File: src/rtl/hazard_ctrl_seq_if.sv
// ============================================================================
// Module   : hazard_ctrl_seq_if
// Brief    : Stage-status / pipeline-control bundle for the Y86 hazard unit.
// Revision : 1.0
// ============================================================================
`default_nettype none

interface hazard_ctrl_seq_if #(
    parameter int IW    = 4,
    parameter int RW    = 4,
    parameter int CNT_W = 16
);
    logic [IW-1:0]    D_icode;
    logic [IW-1:0]    E_icode;
    logic [IW-1:0]    M_icode;
    logic [IW-1:0]    W_icode;
    logic [RW-1:0]    d_srcA;
    logic [RW-1:0]    d_srcB;
    logic [RW-1:0]    E_dstM;
    logic             e_cnd;
    logic             m_stat_ok;
    logic             W_stat_ok;
    logic             F_stall;
    logic             D_stall;
    logic             D_bubble;
    logic             E_bubble;
    logic             M_bubble;
    logic             W_stall;
    logic             halted;
    logic [CNT_W-1:0] stall_cnt;
    logic [CNT_W-1:0] bubble_cnt;

    // Pipeline side: reports stage contents, consumes the controls.
    modport master (
        output D_icode, E_icode, M_icode, W_icode,
        output d_srcA, d_srcB, E_dstM, e_cnd, m_stat_ok, W_stat_ok,
        input  F_stall, D_stall, D_bubble, E_bubble, M_bubble, W_stall,
        input  halted, stall_cnt, bubble_cnt
    );

    modport slave (
        input  D_icode, E_icode, M_icode, W_icode,
        input  d_srcA, d_srcB, E_dstM, e_cnd, m_stat_ok, W_stat_ok,
        output F_stall, D_stall, D_bubble, E_bubble, M_bubble, W_stall,
        output halted, stall_cnt, bubble_cnt
    );
endinterface

`default_nettype wire

File: src/rtl/hazard_ctrl_seq.sv
// ============================================================================
// Module   : hazard_ctrl_seq
// Brief    : Y86 5-stage hazard/control unit with multi-cycle load-use stall,
//            sticky halt freeze and saturating stall/bubble counters.
// Revision : 1.0
// ============================================================================
`default_nettype none

module hazard_ctrl_seq #(
    parameter int            IW       = 4,
    parameter int            RW       = 4,
    parameter int            LD_LAT   = 1,
    parameter int            CNT_W    = 16,
    parameter logic [IW-1:0] OP_HALT  = 4'h1,
    parameter logic [IW-1:0] OP_MRMOV = 4'h5,
    parameter logic [IW-1:0] OP_JXX   = 4'h7,
    parameter logic [IW-1:0] OP_RET   = 4'h9,
    parameter logic [IW-1:0] OP_POP   = 4'hB,
    parameter logic [RW-1:0] RNONE    = 4'hF
) (
    input  wire logic          clk,
    input  wire logic          rst_n,
    hazard_ctrl_seq_if.slave   hz
);

    typedef enum logic [1:0] {
        ST_RUN    = 2'd0,
        ST_LDWAIT = 2'd1,
        ST_HALT   = 2'd2
    } state_t;

    localparam logic [2:0]       c_ld_init = 3'(LD_LAT - 1);
    localparam logic [CNT_W-1:0] c_cnt_max = {CNT_W{1'b1}};

    state_t           state_q, state_d;
    logic [2:0]       ld_cnt_q, ld_cnt_d;
    logic             halted_q, halted_d;
    logic [CNT_W-1:0] stall_cnt_q, stall_cnt_d;
    logic [CNT_W-1:0] bubble_cnt_q, bubble_cnt_d;

    logic w_halt_entry;
    logic w_mispredict;
    logic w_load_use;
    logic w_ret;
    logic w_f_stall, w_d_stall, w_d_bubble, w_e_bubble, w_m_bubble, w_w_stall;

    assign w_halt_entry = (hz.W_icode == OP_HALT) || !hz.W_stat_ok;
    assign w_mispredict = (hz.E_icode == OP_JXX) && !hz.e_cnd;
    assign w_load_use   = ((hz.E_icode == OP_MRMOV) || (hz.E_icode == OP_POP))
                        && (hz.E_dstM != RNONE)
                        && ((hz.E_dstM == hz.d_srcA) || (hz.E_dstM == hz.d_srcB));
    assign w_ret        = (hz.D_icode == OP_RET) || (hz.E_icode == OP_RET)
                        || (hz.M_icode == OP_RET);

    always_comb begin
        w_f_stall    = 1'b0;
        w_d_stall    = 1'b0;
        w_d_bubble   = 1'b0;
        w_e_bubble   = 1'b0;
        w_m_bubble   = 1'b0;
        w_w_stall    = 1'b0;
        state_d      = state_q;
        ld_cnt_d     = ld_cnt_q;
        halted_d     = halted_q;
        stall_cnt_d  = stall_cnt_q;
        bubble_cnt_d = bubble_cnt_q;

        case (state_q)
            ST_HALT: begin
                w_f_stall  = 1'b1;
                w_d_stall  = 1'b1;
                w_w_stall  = 1'b1;
                w_e_bubble = 1'b1;
                w_m_bubble = 1'b1;
            end
            ST_LDWAIT: begin
                if (w_mispredict) begin
                    w_d_bubble = 1'b1;
                    w_e_bubble = 1'b1;
                    ld_cnt_d   = 3'd0;
                    state_d    = ST_RUN;
                end else begin
                    w_f_stall  = 1'b1;
                    w_d_stall  = 1'b1;
                    w_e_bubble = 1'b1;
                    ld_cnt_d   = ld_cnt_q - 3'd1;
                    if (ld_cnt_q <= 3'd1) begin
                        ld_cnt_d = 3'd0;
                        state_d  = ST_RUN;
                    end
                end
                w_m_bubble = !hz.m_stat_ok;
            end
            default: begin
                if (w_mispredict) begin
                    w_d_bubble = 1'b1;
                    w_e_bubble = 1'b1;
                end else if (w_load_use) begin
                    w_f_stall  = 1'b1;
                    w_d_stall  = 1'b1;
                    w_e_bubble = 1'b1;
                    if (LD_LAT > 1) begin
                        state_d  = ST_LDWAIT;
                        ld_cnt_d = c_ld_init;
                    end
                end else if (w_ret) begin
                    w_f_stall  = 1'b1;
                    w_d_bubble = 1'b1;
                end
                w_m_bubble = !hz.m_stat_ok;
            end
        endcase

        // Halt entry replaces whatever RUN/LDWAIT decided for this cycle.
        if (state_q != ST_HALT && w_halt_entry) begin
            w_f_stall  = 1'b0;
            w_d_stall  = 1'b0;
            w_d_bubble = 1'b0;
            w_e_bubble = 1'b0;
            w_m_bubble = 1'b1;
            w_w_stall  = 1'b1;
            state_d    = ST_HALT;
            ld_cnt_d   = 3'd0;
            halted_d   = 1'b1;
        end

        if (state_q != ST_HALT) begin
            if (w_f_stall && stall_cnt_q != c_cnt_max)
                stall_cnt_d = stall_cnt_q + 1'b1;
            if ((w_d_bubble || w_e_bubble || w_m_bubble) && bubble_cnt_q != c_cnt_max)
                bubble_cnt_d = bubble_cnt_q + 1'b1;
        end
    end

    always_ff @(posedge clk or negedge rst_n) begin
        if (!rst_n) begin
            state_q      <= ST_RUN;
            ld_cnt_q     <= 3'd0;
            halted_q     <= 1'b0;
            stall_cnt_q  <= '0;
            bubble_cnt_q <= '0;
        end else begin
            state_q      <= state_d;
            ld_cnt_q     <= ld_cnt_d;
            halted_q     <= halted_d;
            stall_cnt_q  <= stall_cnt_d;
            bubble_cnt_q <= bubble_cnt_d;
        end
    end

    // Controls are held inactive for as long as reset is asserted.
    assign hz.F_stall    = w_f_stall  & rst_n;
    assign hz.D_stall    = w_d_stall  & rst_n;
    assign hz.D_bubble   = w_d_bubble & rst_n;
    assign hz.E_bubble   = w_e_bubble & rst_n;
    assign hz.M_bubble   = w_m_bubble & rst_n;
    assign hz.W_stall    = w_w_stall  & rst_n;
    assign hz.halted     = halted_q;
    assign hz.stall_cnt  = stall_cnt_q;
    assign hz.bubble_cnt = bubble_cnt_q;

endmodule

`default_nettype wire

File: src/flat_wrapper.sv
// flat-port wrapper written by rule: the top's interface ports become plain ports
module hazard_ctrl_seq_flat 
#(
    parameter int            IW       = 4,
    parameter int            RW       = 4,
    parameter int            LD_LAT   = 1,
    parameter int            CNT_W    = 16,
    parameter logic [IW-1:0] OP_HALT  = 4'h1,
    parameter logic [IW-1:0] OP_MRMOV = 4'h5,
    parameter logic [IW-1:0] OP_JXX   = 4'h7,
    parameter logic [IW-1:0] OP_RET   = 4'h9,
    parameter logic [IW-1:0] OP_POP   = 4'hB,
    parameter logic [RW-1:0] RNONE    = 4'hF
)
  (clk, rst_n, hz_D_icode, hz_E_icode, hz_M_icode, hz_W_icode, hz_d_srcA, hz_d_srcB, hz_E_dstM, hz_e_cnd, hz_m_stat_ok, hz_W_stat_ok, hz_F_stall, hz_D_stall, hz_D_bubble, hz_E_bubble, hz_M_bubble, hz_W_stall, hz_halted, hz_stall_cnt, hz_bubble_cnt);
  hazard_ctrl_seq_if #(.IW(IW), .RW(RW), .CNT_W(CNT_W)) hz_i ();
  input  wire logic clk;
  input  wire logic rst_n;
  input wire logic [$bits(hz_i.D_icode)-1:0] hz_D_icode;
  input wire logic [$bits(hz_i.E_icode)-1:0] hz_E_icode;
  input wire logic [$bits(hz_i.M_icode)-1:0] hz_M_icode;
  input wire logic [$bits(hz_i.W_icode)-1:0] hz_W_icode;
  input wire logic [$bits(hz_i.d_srcA)-1:0] hz_d_srcA;
  input wire logic [$bits(hz_i.d_srcB)-1:0] hz_d_srcB;
  input wire logic [$bits(hz_i.E_dstM)-1:0] hz_E_dstM;
  input wire logic [$bits(hz_i.e_cnd)-1:0] hz_e_cnd;
  input wire logic [$bits(hz_i.m_stat_ok)-1:0] hz_m_stat_ok;
  input wire logic [$bits(hz_i.W_stat_ok)-1:0] hz_W_stat_ok;
  output wire logic [$bits(hz_i.F_stall)-1:0] hz_F_stall;
  output wire logic [$bits(hz_i.D_stall)-1:0] hz_D_stall;
  output wire logic [$bits(hz_i.D_bubble)-1:0] hz_D_bubble;
  output wire logic [$bits(hz_i.E_bubble)-1:0] hz_E_bubble;
  output wire logic [$bits(hz_i.M_bubble)-1:0] hz_M_bubble;
  output wire logic [$bits(hz_i.W_stall)-1:0] hz_W_stall;
  output wire logic [$bits(hz_i.halted)-1:0] hz_halted;
  output wire logic [$bits(hz_i.stall_cnt)-1:0] hz_stall_cnt;
  output wire logic [$bits(hz_i.bubble_cnt)-1:0] hz_bubble_cnt;
  assign hz_i.D_icode = hz_D_icode;
  assign hz_i.E_icode = hz_E_icode;
  assign hz_i.M_icode = hz_M_icode;
  assign hz_i.W_icode = hz_W_icode;
  assign hz_i.d_srcA = hz_d_srcA;
  assign hz_i.d_srcB = hz_d_srcB;
  assign hz_i.E_dstM = hz_E_dstM;
  assign hz_i.e_cnd = hz_e_cnd;
  assign hz_i.m_stat_ok = hz_m_stat_ok;
  assign hz_i.W_stat_ok = hz_W_stat_ok;
  assign hz_F_stall = hz_i.F_stall;
  assign hz_D_stall = hz_i.D_stall;
  assign hz_D_bubble = hz_i.D_bubble;
  assign hz_E_bubble = hz_i.E_bubble;
  assign hz_M_bubble = hz_i.M_bubble;
  assign hz_W_stall = hz_i.W_stall;
  assign hz_halted = hz_i.halted;
  assign hz_stall_cnt = hz_i.stall_cnt;
  assign hz_bubble_cnt = hz_i.bubble_cnt;
  hazard_ctrl_seq #(.IW(IW), .RW(RW), .LD_LAT(LD_LAT), .CNT_W(CNT_W), .OP_HALT(OP_HALT), .OP_MRMOV(OP_MRMOV), .OP_JXX(OP_JXX), .OP_RET(OP_RET), .OP_POP(OP_POP), .RNONE(RNONE)) u_core (.clk(clk), .rst_n(rst_n), .hz(hz_i));
endmodule
File: config.mk
export PLATFORM = asap7
export DESIGN_NAME = hazard_ctrl_seq_flat
export DESIGN_NICKNAME = d
export VERILOG_FILES = /design/src/rtl/hazard_ctrl_seq_if.sv /design/src/rtl/hazard_ctrl_seq.sv /design/src/flat_wrapper.sv
export SDC_FILE = /design/constraint.sdc
export NUM_CORES = 1
export LEC_CHECK = 0
export BUFFER_PORTS_ARGS = -buffer_cell BUFx2_ASAP7_75t_R
export CAP_MARGIN = 20
export CORE_UTILIZATION = 53
export CORNER = BC
export DETAILED_ROUTE_END_ITERATION = 10
export PLACE_DENSITY = 0.82
export REMOVE_ABC_BUFFERS = 1
export SLEW_MARGIN = 20
export SYNTH_ARGS = -nofsm -noshare
export SYNTH_HDL_FRONTEND = slang
export SYNTH_SLANG_ARGS = --single-unit
File: constraint.sdc
# times in ps, capacitances in fF
create_clock -name clk -period 270 [get_ports clk]
set_clock_uncertainty 5 [all_clocks]
set_input_delay 13.5 -clock clk [delete_from_list [all_inputs] [get_ports clk]]
set_output_delay 13.5 -clock clk [all_outputs]
set_load 0.5 [all_outputs]
==> flow_summary.toml, run 1 <==
[synthesis]
synth_common_cells = "46 x INVx1, 34 x DFFASRHQNx1, 16 x AND3x1, 16 x XNOR2x2, 15 x OR4x1"
syn_area_per_cell_sq_um = 0.142
synth_cells = 218
synth.largest_area_cell = "DFFASRHQNx1"
synth-simple-area-share_pct = 26.7
ys_ff_latch = 34
synth-async-reset-ratio_pct = 100
yosysWarnings = 1
synth_comb_area_leader = "simple AND/OR/NAND/NOR gates"
yosysMostFrequentCell = "INVx1"
synth-main-ff-cell = "DFFASRHQNx1"
syn-cell-area_sq_um = 31.0
yosysSeqAreaShare_pct = 41.5
synth_fa_ha_area_share_pct = 0
synth_compound_area_share_pct = 5.68
synth_xor_area_share_pct = 18.0
synth_top_area_share_pct = 41.5
synth_cell_type_count = 28
synth_area_leaders = "DFFASRHQNx1 42%, XNOR2x2 8.3%, INVx1 6.5%"

[drt]
wl_per_cell_um = 1.60
first_iter_violations = 44
final_antenna_net_count = 0
dr.pass1.iters = 4
num_vias = 2375
routed_wl_um = 624
drc_errors = 0
post_drt_via_cell_ratio = 6.11

[worst_setup_path]
critPathBufInv = 0
path_cells = "OR5x1, OR3x1, OR5x1, NAND2x1, OR5x1, XNOR2x2"
crit_path_start_kind = "register"
path_class = "reg -> reg"
end_kind = "register"
cp_slowest_cell = "DFFASRHQNx1"
crit_fanout = 12
crit_top_cell = "OR5x1"
max_stage_delay_ps = 54
ff2ff_setup_slack_ps = 11
worstPathRequired_ps = 290
cp_top_family = "simple AND/OR/NAND/NOR gates"
crit_arrival_ps = 279

[sta]
setup_tns_ps = 0
fmax_ghz = 3.87
finalCritPeriodShare_pct = 95.8
finalSetupViolations = 0
min_period_ps = 259
slew_violations = 0
worstMarginPinSlew_ps = 70.4
hold_viol_final = 0
maxSlewHeadroom_pct = 78.0
rsz0062_at_grt = "no"

[placed_design]
gp_congestion = 0.570
port_buffers = 71
hpwl_um = 504
place_area_sq_um = 39.2

[clock_tree]
clkTransAtPathRegs_ps = 21
htreeDepth = 2
cts_tree = "done"
cts.sinks = 34
cts_inserted_buffers = 5
postCtsSetupBuffers = 0
ctsRootBufferMaster = "BUFx2"
clock_latency_ps = 38
clockBufferDepth = 2

[cells_and_area]
n_antenna_cell = 0
drive_gt1_share_pct = 37.5
area_growth_pct = 30.1
finalInstanceArea_sq_um = 40.4
final_nets = 365

[hold_path]
min_path_type = "in -> reg"

[floorplanning]
dieWidth_um = 9.65
core_area_sq_um = 57.6
ios = 72
die_y_um = 9.65
dieArea_sq_um = 93.2
rows = 28
initial_core_util_pct = 53.9

[pwr]
power_density_nw_per_um2 = 7730
p_leak_nw = 24.1
ir_drop_mv = 2.02

[grt]
grt-ovfl-total = 0
grt_pass1_vias = 2325
grt_usage_pct = 8.73
grt_pass1_wl_um = 1020
grt_max_degree = 21

[status]
outcome = "finished, final reports clean"

[flow_run]
cap_violations = 0
worst paths after layout:
path | end | cells after the start | start
worst max-delay path | u_core.hz.stall_cnt[3] | 6 | u_core.hz.stall_cnt[7]
worst min-delay path | u_core.hz.halted | 4 | hz_W_stat_ok
worst max register to register | u_core.hz.stall_cnt[3] | 6 | u_core.hz.stall_cnt[7]
worst min register to register | u_core.hz.halted | 1 | u_core.hz.halted
max in group asynchronous | u_core.hz.bubble_cnt[11] | 4 | rst_n
min in group asynchronous | u_core.hz.bubble_cnt[0] | 4 | rst_n
power by group:
group	switching, mW	internal [mW]	total [mW]
Sequential	0	0.135	0.135
Clock	0.0624	0.0746	0.137
Combinational	0.0199	0.0208	0.0408
Total	0.0822	0.230	0.312
logic make-up (layout without fill, tap and decap cells):
kind of cell           Yosys count  count (layout)
AND/OR/NAND/NOR                 86              86
buffers and inverters           51             133
XOR/XNOR                        34              34
flip-flops                      34              34
AO/OA/AOI/OAI                   12              12
other                            1              34
through the flow:
step / cells / setup WS (ps) / power, mW / hold WS, ps / utilization, %
floorplan: 246 / 27.5 / 0.159 / -8.40 / -
global placement: 377 / 22.4 / 0.178 / 22.0 / 68.1
detailed placement: 377 / 18.6 / 0.178 / 22.1 / 68.1
CTS: 389 / 14.3 / 0.314 / 5.36 / 70.1
global route: 389 / 5.70 / 0.320 / 5.45 / 70.1
finish: 389 / 11.4 / 0.312 / 6.56 / 70.1
repair_timing:
action,4_1_cts,5_1_grt
hold buffers,4,0
endpoints found under the hold margin,21,0
gates resized for setup,0,0
flip-flops by register name, indices dropped and copies added, names as in the netlist:
signal / cells
u_core.hz.halted: 1
u_core.state_q: 1
u_core.hz.stall_cnt: 16
u_core.hz.bubble_cnt: 16
placed cells by master (no fill, tap or decap), types with 2 or more instances in the layout:
cell type,instances
AND4x1,12
XOR2x2,8
OA31x2,3
OR5x1,6
OR2x2,5
TIEHIx1,34
NOR2x1,6
AND2x2,4
XNOR2x2,16
OR3x1,14
NAND2x1,4
AOI21x1,3
BUFx3,4
DFFASRHQNx1,34
AO21x1,2
BUFx2,80
INVx1,46
XNOR2x1,10
OR4x1,15
BUFx8,3
NOR3x1,2
AND3x1,16
area by class of cell:
| type | count | area [sq um] |
|---|---|---|
| Clock buffer | 8 | 0.889 |
| Fill cell | 304 | 17.2 |
| Inverter | 46 | 2.01 |
| Multi-Input combinational cell | 132 | 15.6 |
| Sequential cell | 34 | 12.9 |
| Tap cell | 56 | 1.63 |
| Tie cell | 34 | 1.49 |
| Timing Repair Buffer | 79 | 5.82 |
layer usage:
metal	global-route usage, %	wire, um	up-vias
M1	-	-	906
M2	17.5	207	1260
M3	17.0	298	177
M4	5.40	89	32
M5	3.07	28	0
M6	0	0	0
M7	0	0	-
worst min-delay path: cells and delay by family:
family          cells  cell delay (ps)
simple gates        1                7
buf+inv             2               23
compound gates      1               18
(Power assumes the default switching activity.)
==> run 2, diff against run 1 <==
--- a/config.mk
+++ b/config.mk
@@ -7,6 +7,7 @@
 export LEC_CHECK = 0
 export BUFFER_PORTS_ARGS = -buffer_cell BUFx2_ASAP7_75t_R
 export CAP_MARGIN = 20
+export CORE_MARGIN = 1.2
 export CORE_UTILIZATION = 53
 export CORNER = BC
 export DETAILED_ROUTE_END_ITERATION = 10
==> flow_summary.toml, run 2 (same netlist as run 1, synthesis figures left out) <==
[cells_and_area]
area_growth_pct = 29.3
layout_commonest_cell = "BUFx2"
n_antenna_cell = 0
finalInstanceArea_sq_um = 40.1
fin_cells = 385
fin_util_pct = 72.8
final_nets = 363
drive_gt1_share_pct = 37.2
most-common-layout-cells = "79 x BUFx2, 46 x INVx1, 34 x DFFASRHQNx1, 34 x TIEHIx1"

[floorplanning]
die_y_um = 10.1
dieArea_sq_um = 101
core_area_sq_um = 55.1
dieWidth_um = 10.1
rows = 27
initial_core_util_pct = 56.3
ios = 72

[worst_setup_path]
end_kind = "register"
crit_top_cell = "OR5x1"
path_cells = "OR5x1, OR3x1, OR5x1, NAND2x1, OR5x1, XNOR2x2"
cp_top_family = "simple AND/OR/NAND/NOR gates"
worstPathRequired_ps = 291
critPathBufInv = 0
crit_fanout = 12
path_class = "reg -> reg"
crit_arrival_ps = 279
max_stage_delay_ps = 54
crit_path_start_kind = "register"
cp_slowest_cell = "DFFASRHQNx1"

[pwr]
switching_share_pct = 26.7
ir_drop_mv = 2.85
power.internal_mw = 0.226
power_density_nw_per_um2 = 7680
totalPowerFinal_mw = 0.308
combPwrFrac_pct = 12.8
p_sw_mw = 0.0822
pwr-share-clk_pct = 43.5
seqPwrFrac_pct = 43.7
p_leak_nw = 24.1

[grt]
grt_usage_pct = 7.87
grt_max_degree = 41
grt_pass1_wl_um = 1010
grt-ovfl-total = 0
grt_pass1_vias = 2177

[sta]
setup_tns_ps = 0
finalSetupViolations = 0
finalCritPeriodShare_pct = 95.7
slew_violations = 0
fin_ws_ps = 11.6
worstMarginPinSlew_ps = 129
maxSlewHeadroom_pct = 59.6
hold_viol_final = 1
min_period_ps = 258
whs_ps = -0.692
rsz0062_at_grt = "no"
fmax_ghz = 3.87

[clock_tree]
clockBufferDepth = 2
clock_latency_ps = 38
cts_inserted_buffers = 5
cts.sinks = 34
cts.hold.buffers_added = 2
ctsRootBufferMaster = "BUFx2"
cts_tree = "done"
postCtsSetupBuffers = 0
htreeDepth = 2
cts_resized = 0
clkTransAtPathRegs_ps = 22

[flow_run]
cap_violations = 0

[placed_design]
port_buffers = 71
dp.cells = 375
gp_congestion = 0.552
hpwl_um = 507
post-place-ws_ps = 18.0
place_area_sq_um = 39.1

[drt]
post_drt_via_cell_ratio = 6.05
num_vias = 2331
first_iter_violations = 31
drc_errors = 0
dr.pass1.iters = 3
wl_per_cell_um = 1.60
routed_wl_um = 616
final_antenna_net_count = 0

[status]
outcome = "finished with violations"
violations = "hold timing"

[hold_path]
min_path_type = "in -> async"
## run 2: changes by cell type in the layout (fill, tap and decap cells not counted), sizes merged
cell,previous run,this run
BUF,87,85
## run 2: metal layers
layer  vias up  global-route usage, %  wire length [um]
M1         902                      -                 -
M3         147                   14.5               288
M6           0                      0                 0
M2        1250                   16.7               219
M7           -                      0                 0
M4          32                   4.79                81
M5           0                   2.82                26
## run 2: cell type report
cell class | instances | area [sq um]
Clock buffer | 8 | 0.846
Sequential cell | 34 | 12.9
Inverter | 46 | 2.01
Tap cell | 54 | 1.57
Fill cell | 294 | 15.0
Tie cell | 34 | 1.49
Timing Repair Buffer | 77 | 5.67
Multi-Input combinational cell | 132 | 15.6
## run 2: path summary, 6_finish.rpt
path	cells past startpoint	slack, ps	from	end
min	2	-0.7	rst_n	u_core.hz.bubble_cnt[12]
max reg2reg	6	12	u_core.hz.stall_cnt[7]	u_core.hz.stall_cnt[3]
max	6	12	u_core.hz.stall_cnt[7]	u_core.hz.stall_cnt[3]
min reg2reg	1	33	u_core.hz.halted	u_core.hz.halted
max in group asynchronous	2	230	rst_n	u_core.hz.stall_cnt[12]
min in group clk	4	6	hz_W_stat_ok	u_core.hz.halted
## run 2: worst reg2reg max path, stage delays in order (launching register included)
cell and delay (ps):
DFFASRHQNx1 54, OR5x1 41, OR3x1 27, OR5x1 38, NAND2x1 32, OR5x1 29
XNOR2x2 22
## run 2: power by group through the flow
| stage | Combinational (mW) | Sequential (mW) | Clock [mW] |
|---|---|---|---|
| floorplan | 0.0195 | 0.139 | 0 |
| global placement | 0.0384 | 0.139 | 0 |
| detailed placement | 0.0388 | 0.139 | 0 |
| CTS | 0.0395 | 0.135 | 0.135 |
| global route | 0.0418 | 0.135 | 0.143 |
| finish | 0.0395 | 0.135 | 0.134 |
==> run 3, diff against run 2 <==
==> constraint.sdc (replaced) <==
# times in ps, capacitances in fF
create_clock -name clk -period 270 [get_ports clk]
set_clock_uncertainty 5 [all_clocks]
set_input_delay 13.5 -clock clk [delete_from_list [all_inputs] [get_ports clk]]
set_output_delay 13.5 -clock clk [all_outputs]
set_load 10 [all_outputs]
==> flow_summary.toml, run 3 (same netlist as run 1, synthesis figures left out) <==
[pwr]
p_leak_nw = 24.2
seqPwrFrac_pct = 42.2
pwr-share-clk_pct = 43.3
switching_share_pct = 27.8
p_sw_mw = 0.0885
power_density_nw_per_um2 = 7890
power.internal_mw = 0.230
combPwrFrac_pct = 14.5
ir_drop_mv = 2.47

[drt]
drc_errors = 0
post_drt_via_cell_ratio = 6.15
dr.pass1.iters = 3
num_vias = 2387
wl_per_cell_um = 1.63
final_antenna_net_count = 0
first_iter_violations = 39
routed_wl_um = 634

[sta]
min_period_ps = 257
slew_violations = 0
finalSetupViolations = 0
hold_viol_final = 0
setup_tns_ps = 0
finalCritPeriodShare_pct = 95.1
rsz0062_at_grt = "no"
fmax_ghz = 3.89
worstMarginPinSlew_ps = 72.5
maxSlewHeadroom_pct = 77.4

[clock_tree]
clock_latency_ps = 38
cts_resized = 0
clockBufferDepth = 2
cts.hold.buffers_added = 4
cts.sinks = 34
cts_tree = "done"
htreeDepth = 2
ctsRootBufferMaster = "BUFx2"
clkTransAtPathRegs_ps = 23
cts_inserted_buffers = 5
postCtsSetupBuffers = 0

[worst_setup_path]
worstPathRequired_ps = 291
crit_arrival_ps = 278
crit_path_start_kind = "register"
path_class = "reg -> reg"
end_kind = "register"
crit_fanout = 12

[floorplanning]
ios = 72
dieWidth_um = 10.1
die_y_um = 10.1
core_area_sq_um = 55.1
dieArea_sq_um = 101
rows = 27
initial_core_util_pct = 56.3

[flow_run]
cap_violations = 0

[placed_design]
gp_congestion = 0.555
port_buffers = 71
place_area_sq_um = 39.2
dp.cells = 376
hpwl_um = 519

[cells_and_area]
finalInstanceArea_sq_um = 40.4
area_growth_pct = 30.2
regArea_sq_um = 12.9
n_fill_cell = 305
drive_gt1_share_pct = 37.7
multi_input_area_sq_um = 15.6
layout_commonest_cell = "BUFx2"
n_antenna_cell = 0
final_nets = 366
most-common-layout-cells = "80 x BUFx2, 46 x INVx1, 34 x DFFASRHQNx1, 34 x TIEHIx1"
fin_cells = 388

[grt]
grt_usage_pct = 7.82
grt-ovfl-total = 0
grt_pass1_wl_um = 1010
grt_pass1_vias = 2327
grt_max_degree = 22

[status]
outcome = "finished, final reports clean"

[hold_path]
min_path_type = "in -> reg"
## run 3: path summary, 6_finish.rpt
path                                        start                        to  slack [ps]  depth (start not counted)
setup / recovery           u_core.hz.stall_cnt[7]    u_core.hz.stall_cnt[3]          13                          6
hold / removal                       hz_W_stat_ok          u_core.hz.halted           6                          4
setup reg to reg           u_core.hz.stall_cnt[7]    u_core.hz.stall_cnt[3]          13                          6
hold reg to reg                  u_core.hz.halted          u_core.hz.halted          34                          1
max in group asynchronous                   rst_n    u_core.hz.stall_cnt[2]         217                          4
min in group asynchronous                   rst_n  u_core.hz.bubble_cnt[11]          11                          4
## run 3: layout make-up
type | count | area share, %
clock buffers | 8 | 2.20
inverters | 46 | 4.98
multi-input cells | 132 | 38.7
flip-flops and latches | 34 | 31.9
well taps | 54 | 3.90
tie cells | 34 | 3.68
repair buffers | 80 | 14.6
## run 3: power by group through the flow
| stage | registers [mW] | clock network, mW | logic (mW) |
|---|---|---|---|
| 3_5_place_dp | 0.139 | 0 | 0.0447 |
| 3_3_place_gp | 0.139 | 0 | 0.0441 |
| 4_1_cts | 0.134 | 0.139 | 0.0460 |
| 6_report | 0.134 | 0.138 | 0.0461 |
| 2_1_floorplan | 0.139 | 0 | 0.0248 |
| 5_1_grt | 0.134 | 0.145 | 0.0484 |
## run 3: worst max-delay path, cell delays in order, from the launching register on
cell and delay [ps]:
DFFASRHQNx1 54, OR5x1 40, OR3x1 27, OR5x1 38
NAND2x1 32, OR5x1 28, XNOR2x2 21
## run 3: routing by layer
layer	wire, um	GRT usage (%)	share of wire (%)	vias to the layer above
M1	-	-	-	909
M2	208	15.0	33	1269
M3	302	15.4	48	176
M4	97	5.19	15	33
M5	26	2.78	4.1	0
M6	0	0	0	0
M7	0	0	0	-
## run 3: through the flow
stage	hold WS, ps	util, %	power, mW	setup slack (ps)
6_report	6.06	73.3	0.319	13.2
2_1_floorplan	-8.40	-	0.164	27.5
3_5_place_dp	24.1	71.2	0.184	19.6
5_1_grt	6.01	73.3	0.328	11.6
4_1_cts	5.64	73.3	0.319	15.4
3_3_place_gp	24.0	71.2	0.183	21.9
